**src/rtl/pipe_ctrl_pkg.sv**
```systemverilog
// Shared constants for the pipeline hazard/sequencing controller.
// FSM state encodings, EX-stage forwarding select codes and the halt instruction word.
// Pure declarations; no logic, no latency.
package pipe_ctrl_pkg;

  // halt-drain FSM states
  localparam logic [1:0] RUN    = 2'd0;
  localparam logic [1:0] DRAIN  = 2'd1;
  localparam logic [1:0] HALTED = 2'd2;

  // EX operand source selects
  localparam logic [1:0] FWD_RF  = 2'b00;
  localparam logic [1:0] FWD_WB  = 2'b01;
  localparam logic [1:0] FWD_MEM = 2'b10;

  // instruction encoding that requests a halt
  localparam logic [31:0] HALT_WORD = 32'hFFFF_FFFF;

endpackage

```
**src/rtl/pipeline_ctrl_if.sv**
```systemverilog
// Bundle of hazard inputs from the datapath and stall/flush/forward controls back to it.
// Wires only, zero latency; no backpressure, all signals sampled every cycle.
// Optional perf counter outputs exist when PIPE_PERF_CNT_EN is defined.
interface pipeline_ctrl_if;
  logic [31:0] instr_d;
  logic [4:0]  rs_d;
  logic [4:0]  rt_d;
  logic [4:0]  rs_e;
  logic [4:0]  rt_e;
  logic        regwrite_e;
  logic        memtoreg_e;
  logic [4:0]  writereg_e;
  logic        regwrite_m;
  logic [4:0]  writereg_m;
  logic        regwrite_w;
  logic [4:0]  writereg_w;
  logic        branch_taken_m;
  logic        stall_f;
  logic        stall_d;
  logic        flush_d;
  logic        flush_e;
  logic        flush_m;
  logic [1:0]  fwd_a_e;
  logic [1:0]  fwd_b_e;
  logic        halted;
`ifdef PIPE_PERF_CNT_EN
  logic [31:0] cyc_cnt;
  logic [31:0] stall_cnt;
  logic [31:0] flush_cnt;
`endif

  // controller side: consumes hazard info, drives controls
  modport master (
    input  instr_d, rs_d, rt_d, rs_e, rt_e, regwrite_e, memtoreg_e, writereg_e,
           regwrite_m, writereg_m, regwrite_w, writereg_w, branch_taken_m,
    output stall_f, stall_d, flush_d, flush_e, flush_m, fwd_a_e, fwd_b_e, halted
`ifdef PIPE_PERF_CNT_EN
    , output cyc_cnt, stall_cnt, flush_cnt
`endif
  );

  // datapath side: supplies hazard info, obeys controls
  modport slave (
    output instr_d, rs_d, rt_d, rs_e, rt_e, regwrite_e, memtoreg_e, writereg_e,
           regwrite_m, writereg_m, regwrite_w, writereg_w, branch_taken_m,
    input  stall_f, stall_d, flush_d, flush_e, flush_m, fwd_a_e, fwd_b_e, halted
`ifdef PIPE_PERF_CNT_EN
    , input cyc_cnt, stall_cnt, flush_cnt
`endif
  );
endinterface

```
**src/rtl/pipeline_ctrl_fwd_unit.sv**
```systemverilog
// Forwarding select for one EX source operand.
// Combinational, zero latency; no backpressure.
// MEM result beats WB result; register $0 is never forwarded.
module fwd_unit
  import pipe_ctrl_pkg::*;
(
  input  logic [4:0] src,
  input  logic       regwrite_m,
  input  logic [4:0] writereg_m,
  input  logic       regwrite_w,
  input  logic [4:0] writereg_w,
  output logic [1:0] sel
);

  // priority compare: MEM stage first, then WB, else register file
  always_comb begin
    sel = FWD_RF;
    if (regwrite_m && (writereg_m != 5'd0) && (writereg_m == src))
      sel = FWD_MEM;
    else if (regwrite_w && (writereg_w != 5'd0) && (writereg_w == src))
      sel = FWD_WB;
  end

endmodule

```
**src/rtl/pipeline_ctrl.sv**
```systemverilog
// Hazard/sequencing controller: stalls, flushes, EX forwarding and halt-drain FSM.
// Controls are combinational from current inputs and FSM state; FSM updates on CLK.
// No backpressure of its own; it is the source of stall/flush for the pipeline.
// Optional perf counters (cyc/stall/flush) are built when PIPE_PERF_CNT_EN is defined.
module pipeline_ctrl #(
  parameter int          DRAIN_CYCLES = 3,
  parameter logic [31:0] HALT_WORD    = pipe_ctrl_pkg::HALT_WORD
) (
  input  logic            CLK,
  input  logic            RESET,
  pipeline_ctrl_if.master bus
);
  import pipe_ctrl_pkg::*;

  localparam int CW = $clog2(DRAIN_CYCLES + 1);

  logic [1:0]    state;
  logic [CW-1:0] drain_cnt;
  logic          lu;
  logic          halt_req;

  fwd_unit u_fwd_a (
    .src(bus.rs_e), .regwrite_m(bus.regwrite_m), .writereg_m(bus.writereg_m),
    .regwrite_w(bus.regwrite_w), .writereg_w(bus.writereg_w), .sel(bus.fwd_a_e)
  );

  fwd_unit u_fwd_b (
    .src(bus.rt_e), .regwrite_m(bus.regwrite_m), .writereg_m(bus.writereg_m),
    .regwrite_w(bus.regwrite_w), .writereg_w(bus.writereg_w), .sel(bus.fwd_b_e)
  );

  // load-use hazard and halt request, only meaningful while running
  always_comb begin
    lu = (state == RUN) && bus.regwrite_e && bus.memtoreg_e && (bus.writereg_e != 5'd0) &&
         ((bus.writereg_e == bus.rs_d) || (bus.writereg_e == bus.rt_d));
    halt_req = (state == RUN) && (bus.instr_d == HALT_WORD) && !bus.branch_taken_m && !lu;
  end

  // stall/flush decode; a taken branch overrides everything except a finished halt
  always_comb begin
    bus.stall_f = 1'b0;
    bus.stall_d = 1'b0;
    bus.flush_d = 1'b0;
    bus.flush_e = 1'b0;
    bus.flush_m = 1'b0;
    case (state)
      RUN: begin
        if (lu) begin
          bus.stall_f = 1'b1;
          bus.stall_d = 1'b1;
          bus.flush_e = 1'b1;
        end
        // keep the halt word from ever reaching EX
        if (halt_req) bus.flush_e = 1'b1;
      end
      DRAIN: begin
        bus.stall_f = 1'b1;
        bus.flush_d = 1'b1;
      end
      HALTED: begin
        bus.stall_f = 1'b1;
        bus.stall_d = 1'b1;
        bus.flush_e = 1'b1;
        bus.flush_m = 1'b1;
      end
      default: ;
    endcase
    // the load-use or halt instruction behind a taken branch is wrong-path
    if (bus.branch_taken_m && (state != HALTED)) begin
      bus.flush_d = 1'b1;
      bus.flush_e = 1'b1;
      bus.flush_m = 1'b1;
      bus.stall_f = 1'b0;
      bus.stall_d = 1'b0;
    end
  end

  assign bus.halted = (state == HALTED);

  // halt-drain FSM: let older instructions retire, abort if the halt was wrong-path
  always_ff @(posedge CLK or posedge RESET) begin
    if (RESET) begin
      state     <= RUN;
      drain_cnt <= '0;
    end else begin
      case (state)
        RUN: begin
          if (halt_req) begin
            state     <= DRAIN;
            drain_cnt <= '0;
          end
        end
        DRAIN: begin
          if (bus.branch_taken_m) begin
            state     <= RUN;
            drain_cnt <= '0;
          end else begin
            drain_cnt <= drain_cnt + CW'(1);
            if (drain_cnt == CW'(DRAIN_CYCLES - 1)) state <= HALTED;
          end
        end
        HALTED: state <= HALTED;
        default: state <= RUN;
      endcase
    end
  end

`ifdef PIPE_PERF_CNT_EN
  // performance counters, frozen once halted, wrap naturally
  always_ff @(posedge CLK or posedge RESET) begin
    if (RESET) begin
      bus.cyc_cnt   <= '0;
      bus.stall_cnt <= '0;
      bus.flush_cnt <= '0;
    end else if (state != HALTED) begin
      bus.cyc_cnt <= bus.cyc_cnt + 32'd1;
      if (lu)                 bus.stall_cnt <= bus.stall_cnt + 32'd1;
      if (bus.branch_taken_m) bus.flush_cnt <= bus.flush_cnt + 32'd1;
    end
  end
`endif

endmodule

```
**src/flat_wrapper.sv**
```systemverilog
// flat-port wrapper written by rule: the top's interface ports become plain ports
module pipeline_ctrl_flat import pipe_ctrl_pkg::*;
#(
  parameter int          DRAIN_CYCLES = 3,
  parameter logic [31:0] HALT_WORD    = pipe_ctrl_pkg::HALT_WORD
)
  (CLK, RESET, bus_instr_d, bus_rs_d, bus_rt_d, bus_rs_e, bus_rt_e, bus_regwrite_e, bus_memtoreg_e, bus_writereg_e, bus_regwrite_m, bus_writereg_m, bus_regwrite_w, bus_writereg_w, bus_branch_taken_m, bus_stall_f, bus_stall_d, bus_flush_d, bus_flush_e, bus_flush_m, bus_fwd_a_e, bus_fwd_b_e, bus_halted);
  pipeline_ctrl_if bus_i ();
  input  logic CLK;
  input  logic RESET;
  input wire logic [$bits(bus_i.instr_d)-1:0] bus_instr_d;
  input wire logic [$bits(bus_i.rs_d)-1:0] bus_rs_d;
  input wire logic [$bits(bus_i.rt_d)-1:0] bus_rt_d;
  input wire logic [$bits(bus_i.rs_e)-1:0] bus_rs_e;
  input wire logic [$bits(bus_i.rt_e)-1:0] bus_rt_e;
  input wire logic [$bits(bus_i.regwrite_e)-1:0] bus_regwrite_e;
  input wire logic [$bits(bus_i.memtoreg_e)-1:0] bus_memtoreg_e;
  input wire logic [$bits(bus_i.writereg_e)-1:0] bus_writereg_e;
  input wire logic [$bits(bus_i.regwrite_m)-1:0] bus_regwrite_m;
  input wire logic [$bits(bus_i.writereg_m)-1:0] bus_writereg_m;
  input wire logic [$bits(bus_i.regwrite_w)-1:0] bus_regwrite_w;
  input wire logic [$bits(bus_i.writereg_w)-1:0] bus_writereg_w;
  input wire logic [$bits(bus_i.branch_taken_m)-1:0] bus_branch_taken_m;
  output wire logic [$bits(bus_i.stall_f)-1:0] bus_stall_f;
  output wire logic [$bits(bus_i.stall_d)-1:0] bus_stall_d;
  output wire logic [$bits(bus_i.flush_d)-1:0] bus_flush_d;
  output wire logic [$bits(bus_i.flush_e)-1:0] bus_flush_e;
  output wire logic [$bits(bus_i.flush_m)-1:0] bus_flush_m;
  output wire logic [$bits(bus_i.fwd_a_e)-1:0] bus_fwd_a_e;
  output wire logic [$bits(bus_i.fwd_b_e)-1:0] bus_fwd_b_e;
  output wire logic [$bits(bus_i.halted)-1:0] bus_halted;
  assign bus_i.instr_d = bus_instr_d;
  assign bus_i.rs_d = bus_rs_d;
  assign bus_i.rt_d = bus_rt_d;
  assign bus_i.rs_e = bus_rs_e;
  assign bus_i.rt_e = bus_rt_e;
  assign bus_i.regwrite_e = bus_regwrite_e;
  assign bus_i.memtoreg_e = bus_memtoreg_e;
  assign bus_i.writereg_e = bus_writereg_e;
  assign bus_i.regwrite_m = bus_regwrite_m;
  assign bus_i.writereg_m = bus_writereg_m;
  assign bus_i.regwrite_w = bus_regwrite_w;
  assign bus_i.writereg_w = bus_writereg_w;
  assign bus_i.branch_taken_m = bus_branch_taken_m;
  assign bus_stall_f = bus_i.stall_f;
  assign bus_stall_d = bus_i.stall_d;
  assign bus_flush_d = bus_i.flush_d;
  assign bus_flush_e = bus_i.flush_e;
  assign bus_flush_m = bus_i.flush_m;
  assign bus_fwd_a_e = bus_i.fwd_a_e;
  assign bus_fwd_b_e = bus_i.fwd_b_e;
  assign bus_halted = bus_i.halted;
  pipeline_ctrl #(.DRAIN_CYCLES(DRAIN_CYCLES), .HALT_WORD(HALT_WORD)) u_core (.CLK(CLK), .RESET(RESET), .bus(bus_i));
endmodule
```
**config.mk**
```make
export PLATFORM = asap7
export DESIGN_NAME = pipeline_ctrl_flat
export DESIGN_NICKNAME = d
export VERILOG_FILES = /design/src/rtl/pipe_ctrl_pkg.sv /design/src/rtl/pipeline_ctrl_if.sv /design/src/rtl/pipeline_ctrl_fwd_unit.sv /design/src/rtl/pipeline_ctrl.sv /design/src/flat_wrapper.sv
export SDC_FILE = /design/constraint.sdc
export NUM_CORES = 1
export LEC_CHECK = 0
export BUFFER_PORTS_ARGS = -buffer_cell BUFx2_ASAP7_75t_R
export CAP_MARGIN = 20
export CORE_MARGIN = 1
export CORE_UTILIZATION = 43
export CORNER = TC
export CTS_CLUSTER_SIZE = 20
export DETAILED_ROUTE_END_ITERATION = 8
export PLACE_DENSITY = 0.93
export SLEW_MARGIN = 20
export SYNTH_ARGS = -nofsm -noshare
export SYNTH_HDL_FRONTEND = slang
export SYNTH_SLANG_ARGS = --single-unit
```
**constraint.sdc**
```tcl
# times in ps, capacitances in fF
create_clock -name CLK -period 465 [get_ports CLK]
set_clock_uncertainty 15 [all_clocks]
set_input_delay 69.75 -clock CLK [delete_from_list [all_inputs] [get_ports CLK]]
set_output_delay 69.75 -clock CLK [all_outputs]
set_load 10 [all_outputs]
```
---- After elaboration in Yosys (flattened, before gate mapping) ----
Index checks and enable logic that the tools add are counted.
cells by class
  add/sub/neg operators ................... 1
  eq/ne operators ......................... 13
  muxes and demuxes ....................... 23
  reductions and logical operators ........ 25
operators with widths
  cell                    number
  $eq A32 B32 Y1 const B  1
  $eq A5 B5 Y1            6
  $reduce_bool A5 Y1      3
  $logic_and A1 B1 Y1     14
  $mux W2                 7
  $mux W1                 11
  $pmux W1 S2             3
  $pmux W2 S3             1
  $eq A2 B2 Y1 const B    2
  $pmux W2 S2             1
  $reduce_and A2 Y1       2
  $ne A3 B2 Y1 const B    1
  $add A2 B1 Y2 const B   1
  $eq A2 B1 Y1 const B    1
  $logic_not A1 Y1        2
  $logic_not A2 Y1        1
  $ne A2 B1 Y1 const B    1
  $ne A2 B2 Y1 const B    1
  $reduce_bool A2 Y1      1
  $reduce_or A2 Y1        1
  $logic_or A1 B1 Y1      1
storage, ports and cells
  flip-flop bits (word level) ............. 4

---- Logic depth before layout (Yosys ltp) ----
Gate-level depths: netlist of run 1.
  depth in word-level cells ............... 10
  depth in mapped cells ................... 6
  gate-level depth less buffers ........... 5

---- Modules after synthesis ----
A second synthesis of run 1 with hierarchy kept.
second synthesis, totals
  cell total of the unflattened synthesis .. 102
  area, all modules ....................... 13.282 um2
modules (own cells, without submodules)
  module         instances  cells an instance  area each (um2)  seq. area each (um2)
  pipeline_ctrl  1          60                 7.800            1.516
  fwd_unit       2          21                 2.741            0.000

---- Worst setup path after synthesis of run 1 ----
No wires, ideal clock.
  path kind ............................... input -> output
  start ................................... input port bus_writereg_m[2]
  end ..................................... output port bus_fwd_a_e[0]
  arrival ................................. 264.2 ps
  required time ........................... 380.2 ps
  path slack .............................. 116.1 ps
  stages on the path ...................... 4
  cell sequence ........................... XNOR2x2 -> AND3x1 -> AND4x1 -> NOR2x1
between the ends
  longest elaborated chain between the ends .. 4
RTL lines
  what                     line                          RTL
  from (decl)              flat_wrapper.sv:20            input wire logic [$bits(bus_i.writereg_m)-1:0] bus_writereg_m;
  $reduce_bool A5 Y1       pipeline_ctrl_fwd_unit.sv:18  if (regwrite_m && (writereg_m != 5'd0) && (writereg_m == src))
  $logic_and A1 B1 Y1      pipeline_ctrl_fwd_unit.sv:18
  $logic_and A1 B1 Y1 (*)  pipeline_ctrl_fwd_unit.sv:18
  $mux W2 (*)              pipeline_ctrl_fwd_unit.sv:18
  to (decl)                flat_wrapper.sv:29            output wire logic [$bits(bus_i.fwd_a_e)-1:0] bus_fwd_a_e;
Mark *: on every way between the ends. The rest lies on a longest branch, timed or not.

---- Worst setup path in the final report of run 1 ----
  start ................................... register u_core.state[0]
  end ..................................... output port bus_flush_e
between the ends
  longest elaborated chain between the ends .. 10
RTL lines
  what                               line                                                           RTL
  from (decl)                        pipeline_ctrl.sv:17                                            logic [1:0] state;
  from (signal assigned)             pipeline_ctrl.sv:83                                            state <= RUN;
  from (signal assigned)             pipeline_ctrl.sv:89                                            state <= DRAIN;
  from (signal assigned)             pipeline_ctrl.sv:95                                            state <= RUN;
  $logic_not A2 Y1                   pipeline_ctrl.sv:34, pipeline_ctrl.sv:36, pipeline_ctrl.sv:46
  $logic_and A1 B1 Y1 (4 in series)  pipeline_ctrl.sv:34                                            lu = (state == RUN) && bus.regwrite_e && bus.memtoreg_e && (bus.writereg_e != 5'd0) &&
  $logic_not A1 Y1                   pipeline_ctrl.sv:36                                            halt_req = (state == RUN) && (bus.instr_d == HALT_WORD) && !bus.branch_taken_m && !lu;
  $logic_and A1 B1 Y1                pipeline_ctrl.sv:36
  $mux W1                            pipeline_ctrl.sv:54                                            if (halt_req) bus.flush_e = 1'b1;
  $pmux W1 S2                        pipeline_ctrl.sv:46                                            case (state)
  $mux W1 (*)                        pipeline_ctrl.sv:69                                            if (bus.branch_taken_m && (state != HALTED)) begin
  to (decl)                          flat_wrapper.sv:27                                             output wire logic [$bits(bus_i.flush_e)-1:0] bus_flush_e;
Marks and branches as above.

==> results.sh, run 1 <==
export IMPL_status="completed"
export IMPL_clk_pin_slew_worst_paths_ps=11
export IMPL_ys_flop_type="DFFASRHQNx1"
export IMPL_dp_slack_ps=121
export IMPL_post_route_period_util_pct=81.6
export IMPL_finalSetupTns_ps=0
export IMPL_fp_dieH_um=7.37
export IMPL_async_flop_share_pct=100
export IMPL_diodes=0
export IMPL_cts_buffers=3
export IMPL_drc=0
export IMPL_p_leak_nw=16.1
export IMPL_avgRoutedWirePerCell_um=1.73
export IMPL_cts_hold_buf=0
export IMPL_power_w=0.0000787
export IMPL_path_class="reg -> out"
export IMPL_ys_ff_latch=4
export IMPL_root_buffer="BUFx2"
export IMPL_vias_per_cell=5.93
export IMPL_cp_required_ps=380
export IMPL_start_util_pct=45.6
export IMPL_hold_violations=0
export IMPL_clk_path_buf_depth=2
export IMPL_syn_area_um2=12.4
export IMPL_clkLatencyLatePin_ps=35
export IMPL_ant_nets=0
export IMPL_port_buffers=83
export IMPL_synth_cells=94
export IMPL_grt_pass1_vias=1446
export IMPL_setup_violations=0
export IMPL_grt_max_degree=12
export IMPL_vias=1293
export IMPL_irDropWorstVdd_v=0.00224
export IMPL_fill_cells=139
export IMPL_fin_nets=256
export IMPL_firstDrtPassIters=3
export IMPL_cp_data_arrival_time_ps=295
export IMPL_track_usage_pct=8.72
export IMPL_postCtsSetupBuffers=0
export IMPL_hold_class="in -> async"
export IMPL_yosysSeqAreaShare_pct=12.2
export IMPL_min_period_ps=380
export IMPL_synth_cell_type_count=26
export IMPL_syn_to_final_growth_pct=58.2
export IMPL_yosys_top_cells_area="XNOR2x2 40%, DFFASRHQNx1 12%, AND5x1 7.5%, AND4x1 4.1%, OA21x2 3.3%"
export IMPL_cts_resized=0
export IMPL_grt_remaining_overflow=0
export IMPL_post_dp_hpwl_um=353
export IMPL_dieWidth_um=7.37
export IMPL_drt_iter0_markers=15
export IMPL_dieArea_um2=54.2
export IMPL_slew_headroom_pct=73.9
export IMPL_cp_start_kind="flip-flop"
export IMPL_fmax_mhz=2630
export IMPL_yosys_warnings=1
export IMPL_worst_slew_pin_slew_ps=83.7
export IMPL_clock_sinks=4
export IMPL_cts_tree="done"
export IMPL_grt_pass1_wl_um=592
export IMPL_std_cell_rows=19
export IMPL_endpoint_kind="output pin"
export IMPL_timing_final_ws_setup_ps=85.4
export IMPL_yosysTopAreaCell="XNOR2x2"
export IMPL_finalWirelength_um=378
export IMPL_gp_congestion=0.534
export IMPL_io_pins=84
export IMPL_drv_cap=0
export IMPL_core_um2=27.1
export IMPL_rsz0062_at_grt="no"
export IMPL_drive_gt1_share_pct=71.7
export IMPL_crit_fanout=11
export IMPL_p_per_area_nw_per_um2=4020
export IMPL_htreeDepth=1
export IMPL_maxSlewViolCount=0
export IMPL_synth_top_area_share_pct=40.2
export IMPL_syn_area_per_cell_um2=0.132
## power breakdown
| group | internal [W] | leakage, nW | switching (W) |
|---|---|---|---|
| Sequential | 0.0000131 | 0.695 | 0.00000555 |
| Combinational | 0.0000293 | 15.2 | 0.0000200 |
| Clock | 0.00000649 | 0.205 | 0.00000435 |
## layout make-up
cell class | count | area, µm² | area share [%]
sequential | 4 | 1.52 | 7.74
tap | 38 | 1.11 | 5.66
multi-input combinational | 80 | 10.2 | 52.3
inverter | 6 | 0.262 | 1.34
clock buffer | 3 | 0.219 | 1.12
tie | 4 | 0.175 | 0.894
timing repair buffer | 83 | 6.05 | 30.9
## worst max-delay path, cell delays in order (launching register included)
cell and delay (ps):
DFFASRHQNx1 89, AND4x1 38, AND5x1 41, AND4x1 35
OR3x1 19, BUFx2 37
## worst paths after layout
kind / slack, ps / start / to / depth (start not counted)
max reg2reg: 170 / u_core.state[0] / u_core.state[0] / 5
max: 85 / u_core.state[0] / bus_flush_e / 5
min in group CLK: 58 / bus_branch_taken_m / u_core.drain_cnt[0] / 3
min reg2reg: 62 / u_core.drain_cnt[0] / u_core.drain_cnt[0] / 1
min: 23 / RESET / u_core.drain_cnt[1] / 2
max in group asynchronous: 398 / RESET / u_core.drain_cnt[0] / 2
## flip-flops by register name (all words and copies together), names as in the netlist
register / cells
u_core.state: 2
u_core.drain_cnt: 2
## logic make-up (layout without fill, tap and decap cells)
group,Yosys count,in the layout,synth area share [%]
simple gates,35,35,30.0
xor+xnor,31,31,40.2
compound gates,13,13,11.4
buf+inv,9,92,4.59
flops,4,4,12.2
fa+ha+maj,1,1,1.18
other cells,1,4,0.353
## cell usage after synthesis (2+ instances only)
cell and number:
OAI21x1 2, OR3x1 3, INVx1 6, AND2x2 2, AO21x1 3, OA21x2 4, AND4x2 3, AND5x1 8
NAND2x1 4, XNOR2x2 31, AND3x1 3, OR4x1 2, AND4x1 5, DFFASRHQNx1 4, NOR2x1 3
## cell usage in the layout (no fill, tap or decap), types with 2 or more instances in the layout
master and n:
BUFx2 86, XNOR2x2 31, AND5x1 8, INVx1 6, AND4x1 5, NAND2x1 4
OA21x2 4, DFFASRHQNx1 4, TIEHIx1 4, OR3x1 3, AND4x2 3, AND3x1 3
NOR2x1 3, AO21x1 3, AND2x2 2, OAI21x1 2, OR4x1 2
## layer usage
metal	GRT usage, %	wire length (µm)	part of all wire, %	vias to the layer above
M6	0	0	0	0
M3	18.8	179	47	109
M5	5.27	57	15	0
M4	4.19	44	12	65
M2	14.3	97	26	604
M7	0	0	0	-
M1	-	-	-	515
## per-stage QoR
stage / util, % / cells / cell area (µm²) / hold WS [ps]
floorplan: - / 97 / 12.5 / 42.2
global placement: 71.3 / 215 / 19.4 / 58.2
detailed placement: 71.3 / 215 / 19.4 / 59.1
CTS: 72.1 / 218 / 19.6 / 24.1
global route: 72.1 / 218 / 19.6 / 24.0
finish: 72.1 / 218 / 19.6 / 23.3
No activity file was read; power rests on OpenSTA's default activity.
==> run 2: changes to the inputs <==
--- a/config.mk
+++ b/config.mk
@@ -7,12 +7,13 @@
 export LEC_CHECK = 0
 export BUFFER_PORTS_ARGS = -buffer_cell BUFx2_ASAP7_75t_R
 export CAP_MARGIN = 20
+export CORE_ASPECT_RATIO = 0.5
 export CORE_MARGIN = 1
-export CORE_UTILIZATION = 43
+export CORE_UTILIZATION = 36
 export CORNER = TC
 export CTS_CLUSTER_SIZE = 20
 export DETAILED_ROUTE_END_ITERATION = 8
-export PLACE_DENSITY = 0.93
+export PLACE_DENSITY = 0.84
 export SLEW_MARGIN = 20
 export SYNTH_ARGS = -nofsm -noshare
 export SYNTH_HDL_FRONTEND = slang
==> constraint.sdc (replaced) <==
# times in ps, capacitances in fF
create_clock -name CLK -period 328 [get_ports CLK]
set_clock_uncertainty 15 [all_clocks]
set_input_delay 49.2 -clock CLK [delete_from_list [all_inputs] [get_ports CLK]]
set_output_delay 49.2 -clock CLK [all_outputs]
set_load 10 [all_outputs]
==> run 2 against run 1 <==
Flip-flop and latch count is the same; worst hold slack lost 19 ps; first-iteration DRC count grew 6.7%; register-to-register slack lost 100 ps; total power grew 43%; sequential share of layout area is essentially flat; clock power grew 36%; non-clock buffer count grew 2; via count shrank 3.3%; critical endpoint unchanged; largest power group unchanged.
==> results.sh, run 2 (synthesis results as in run 1) <==
export IMPL_status="completed"
export IMPL_ant_nets=0
export IMPL_clkLatencyLatePin_ps=34
export IMPL_core_um2=33.5
export IMPL_drt_iter0_markers=16
export IMPL_dieArea_um2=63.3
export IMPL_postCtsSetupBuffers=0
export IMPL_endpoint_kind="output pin"
export IMPL_fmax_mhz=3130
export IMPL_fin_nets=258
export IMPL_drc=0
export IMPL_clk_pin_slew_worst_paths_ps=10
export IMPL_hold_class="in -> async"
export IMPL_cp_data_arrival_time_ps=255
export IMPL_vias=1250
export IMPL_finalSetupTns_ps=0
export IMPL_firstDrtPassIters=2
export IMPL_irDropWorstVdd_v=0.00101
export IMPL_power_w=0.000113
export IMPL_track_usage_pct=6.86
export IMPL_rsz0062_at_grt="no"
export IMPL_drive_gt1_share_pct=72.0
export IMPL_diodes=0
export IMPL_post_dp_hpwl_um=328
export IMPL_cpMaxStageDelayCell="DFFASRHQNx1"
export IMPL_dp_slack_ps=26.6
export IMPL_setup_violations=0
export IMPL_p_leak_nw=16.9
export IMPL_finalWirelength_um=342
export IMPL_gp_congestion=0.540
export IMPL_mostFrequentLayoutCell="BUFx2"
export IMPL_grt_pass1_wl_um=554
export IMPL_fp_dieH_um=6.15
export IMPL_grt_pass1_vias=1414
export IMPL_path_class="reg -> out"
export IMPL_io_pins=84
export IMPL_top_regs="u_core.drain_cnt x2, u_core.state x2"
export IMPL_crit_buf_inv=1
export IMPL_crit_fanout=2
export IMPL_p_per_area_nw_per_um2=5740
export IMPL_critPathMaxStageDelay_ps=61
export IMPL_min_period_ps=319
export IMPL_slew_headroom_pct=79.2
export IMPL_worst_slew_pin_slew_ps=66.5
export IMPL_timing_final_ws_setup_ps=8.53
export IMPL_hold_violations=0
export IMPL_cp_required_ps=264
export IMPL_syn_to_final_growth_pct=58.5
export IMPL_start_util_pct=37.0
export IMPL_maxSlewViolCount=0
export IMPL_cts_buffers=3
export IMPL_drv_cap=0
export IMPL_post_route_period_util_pct=97.4
export IMPL_htreeDepth=1
export IMPL_vias_per_cell=5.90
export IMPL_clock_sinks=4
export IMPL_cts_tree="done"
export IMPL_std_cell_rows=15
export IMPL_fin_area_um2=19.6
export IMPL_avgRoutedWirePerCell_um=1.61
export IMPL_path_delay_family="simple AND/OR/NAND/NOR gates"
export IMPL_path_cells="AND4x1, AND5x1, AND4x1, OR3x1, BUFx3"
export IMPL_clk_path_buf_depth=2
export IMPL_dieWidth_um=10.3
export IMPL_cp_start_kind="flip-flop"
export IMPL_port_buffers=83
export IMPL_dpl_cell_area_um2=19.3
export IMPL_root_buffer="BUFx2"
export IMPL_grt_remaining_overflow=0
export IMPL_cp_common_cell="AND4x1"
export IMPL_grt_max_degree=11
export IMPL_fill_cells=186
export IMPL_final_cell_mix="83 x BUFx2, 31 x XNOR2x2, 8 x AND5x1"
## run 2: changes by cell type in the layout (fill, tap and decap cells not counted)
cell | before | now
BUFx3 | 0 | 4
BUFx6f | 0 | 1
BUFx2 | 86 | 83
## run 2: worst register-to-register path, delay by kind of cell, from the launching register on
| kind | cells | stage delay, ps |
|---|---|---|
| AO/OA/AOI/OAI | 2 | 60 |
| flip-flops | 1 | 61 |
| AND/OR/NAND/NOR | 3 | 110 |
## run 2: worst paths after layout
path / startpoint / to / slack [ps] / depth (start not counted)
max in group asynchronous: RESET / u_core.drain_cnt[1] / 281 / 2
hold / removal: RESET / u_core.state[1] / 5 / 2
setup / recovery: u_core.state[0] / bus_flush_e / 9 / 5
hold reg to reg: u_core.drain_cnt[0] / u_core.drain_cnt[0] / 61 / 1
setup reg to reg: u_core.state[0] / u_core.state[0] / 65 / 5
min in group CLK: bus_branch_taken_m / u_core.drain_cnt[0] / 38 / 3
## run 2: layer usage
layer / up-vias / global-route usage (%) / wire, µm
M5: 0 / 3.23 / 37
M6: 0 / 0 / 0
M3: 100 / 15.1 / 155
M4: 45 / 4.40 / 41
M2: 586 / 11.0 / 108
M7: - / 0 / 0
M1: 519 / - / -
## run 2: area by class of cell
type / instances / area, µm² / share of cell area, %
clock buffers: 3 / 0.219 / 1.11
repair buffers: 85 / 6.33 / 32.2
well taps: 30 / 0.875 / 4.46
inverters: 6 / 0.262 / 1.34
flip-flops and latches: 4 / 1.52 / 7.73
multi-input cells: 80 / 10.2 / 52.2
tie cells: 4 / 0.175 / 0.892
## run 2: per-stage QoR
stage               instances  hold slack, ps  util (%)
global placement          209            40.2      57.7
CTS                       212            3.65      58.3
floorplan                  97            21.7         -
global route              212            3.88      58.6
detailed placement        209            40.1      57.7
finish                    212            4.65      58.6
## run 2: repair_timing
item / in CTS / in global routing
gates resized for setup: 0 / 4
setup endpoints to repair: 0 / 3
hold buffers: 0 / 0
## run 2: where the power goes
group	switching [W]	total, W	internal (W)	leakage [nW]
clock	0.00000555	0.0000147	0.00000917	0.205
sequential	0.00000605	0.0000246	0.0000185	0.695
combinational	0.0000299	0.0000734	0.0000434	16.0
==> run 3: changes to the inputs <==
--- a/config.mk
+++ b/config.mk
@@ -13,7 +13,8 @@
 export CORNER = TC
 export CTS_CLUSTER_SIZE = 20
 export DETAILED_ROUTE_END_ITERATION = 8
-export PLACE_DENSITY = 0.84
+export MAX_ROUTING_LAYER = M5
+export PLACE_DENSITY = 0.78
 export SLEW_MARGIN = 20
 export SYNTH_ARGS = -nofsm -noshare
 export SYNTH_HDL_FRONTEND = slang
==> run 3 against run 2 <==
Flip-flop and latch count unchanged; first-iteration DRC count decreased by 38%; non-clock buffer count unchanged; die area unchanged; count of clock-buffer cells in the layout unchanged; critical path depth unchanged.
==> results.sh, run 3 (synthesis results as in run 1) <==
export IMPL_status="completed"
export IMPL_grt_remaining_overflow=0
export IMPL_core_um2=33.5
export IMPL_cp_common_cell="AND4x1"
export IMPL_cts_tree="done"
export IMPL_irDropWorstVdd_v=0.00107
export IMPL_cts_hold_buf=0
export IMPL_rsz0062_at_grt="no"
export IMPL_start_util_pct=37.0
export IMPL_hold_violations=0
export IMPL_wl_m4_um=26
export IMPL_final_cell_mix="83 x BUFx2, 31 x XNOR2x2, 8 x AND5x1"
export IMPL_finalSetupTns_ps=0
export IMPL_dieWidth_um=10.3
export IMPL_power_w=0.000113
export IMPL_std_cell_rows=15
export IMPL_fill_cells=193
export IMPL_setup_violations=0
export IMPL_drv_cap=0
export IMPL_grt_pass1_wl_um=550
export IMPL_fin_hold_ws_ps=4.06
export IMPL_maxSlewViolCount=0
export IMPL_avgRoutedWirePerCell_um=1.66
export IMPL_post_route_period_util_pct=97.2
export IMPL_final_util_pct=58.6
export IMPL_grt_pass1_vias=1429
export IMPL_fp_dieH_um=6.15
export IMPL_syn_to_final_growth_pct=58.5
export IMPL_finalWirelength_um=352
export IMPL_crit_fanout=2
export IMPL_m2_length_um=108
export IMPL_dieArea_um2=63.3
export IMPL_timing_final_ws_setup_ps=9.27
export IMPL_htreeDepth=1
export IMPL_fmax_mhz=3140
export IMPL_clk_path_buf_depth=2
export IMPL_clk_pin_slew_worst_paths_ps=9
export IMPL_cp_start_kind="flip-flop"
export IMPL_clock_sinks=4
export IMPL_cp_required_ps=264
export IMPL_slew_headroom_pct=79.7
export IMPL_hold_class="in -> async"
export IMPL_io_pins=84
export IMPL_clkLatencyLatePin_ps=34
export IMPL_path_class="reg -> out"
export IMPL_ant_nets=0
export IMPL_p_per_area_nw_per_um2=5770
export IMPL_drt_iter0_markers=10
export IMPL_fin_nets=258
export IMPL_endpoint_kind="output pin"
export IMPL_gp_congestion=0.604
export IMPL_top_regs="u_core.drain_cnt x2, u_core.state x2"
export IMPL_mostFrequentLayoutCell="BUFx2"
export IMPL_rrSetupSlack_ps=65
export IMPL_cp_data_arrival_time_ps=255
export IMPL_grt_max_degree=11
export IMPL_drc=0
export IMPL_m3_length_um=151
export IMPL_min_period_ps=319
export IMPL_firstDrtPassIters=3
export IMPL_critPathMaxStageDelay_ps=61
export IMPL_worst_slew_pin_slew_ps=65.1
export IMPL_path_cells="AND4x1, AND5x1, AND4x1, OR3x1, BUFx3"
export IMPL_port_buffers=83
export IMPL_drive_gt1_share_pct=72.0
export IMPL_p_leak_nw=16.9
export IMPL_cts_buffers=3
export IMPL_dp_slack_ps=24.9
export IMPL_root_buffer="BUFx2"
export IMPL_vias=1271
export IMPL_cpMaxStageDelayCell="DFFASRHQNx1"
export IMPL_postCtsSetupBuffers=0
export IMPL_track_usage_pct=8.79
export IMPL_vias_per_cell=6.00
export IMPL_diodes=0
export IMPL_post_dp_hpwl_um=338
-- run 3: final timing paths --
kind / depth (start not counted) / to / startpoint
worst max-delay path: 5 / bus_flush_e / u_core.state[0]
worst min-delay path: 2 / u_core.state[0] / RESET
worst max register to register: 5 / u_core.state[0] / u_core.state[0]
worst min register to register: 1 / u_core.drain_cnt[0] / u_core.drain_cnt[0]
max in group asynchronous: 2 / u_core.drain_cnt[1] / RESET
min in group CLK: 3 / u_core.drain_cnt[0] / bus_branch_taken_m
-- run 3: routing by layer --
metal  share of wire (%)  up-vias  GRT usage (%)
M7                     0        -              -
M6                     0        0              -
M5                    18        0           5.94
M4                   7.4       61           2.51
M3                    43       92           14.6
M2                    31      599           10.6
M1                     -      519              -
-- run 3: stage by stage --
step / cells / cell area [µm²]
floorplan: 97 / 12.5
global placement: 209 / 19.3
detailed placement: 209 / 19.3
CTS: 212 / 19.5
global route: 212 / 19.6
finish: 212 / 19.6
-- run 3: layout make-up --
type,instances,area (µm²),area share [%]
timing repair buffer,85,6.33,32.2
sequential,4,1.52,7.73
clock buffer,3,0.219,1.11
multi-input combinational,80,10.2,52.2
inverter,6,0.262,1.34
tap,30,0.875,4.46
tie,4,0.175,0.892
-- run 3: where the power goes --
group          internal [W]  switching (W)
sequential        0.0000185     0.00000588
combinational     0.0000435      0.0000306
clock            0.00000917     0.00000548
total             0.0000712      0.0000420
-- run 3: repair_timing --
| item | 4_1_cts | 5_1_grt |
|---|---|---|
| setup endpoints to repair | 0 | 3 |
| endpoints found under the hold margin | 0 | 0 |
| resized for setup | 0 | 4 |
-- run 3: critical path: cells and delay by family, from the launching register on --
kind / cells / cell delay, ps
simple gates: 4 / 129
flops: 1 / 61
buf+inv: 1 / 29
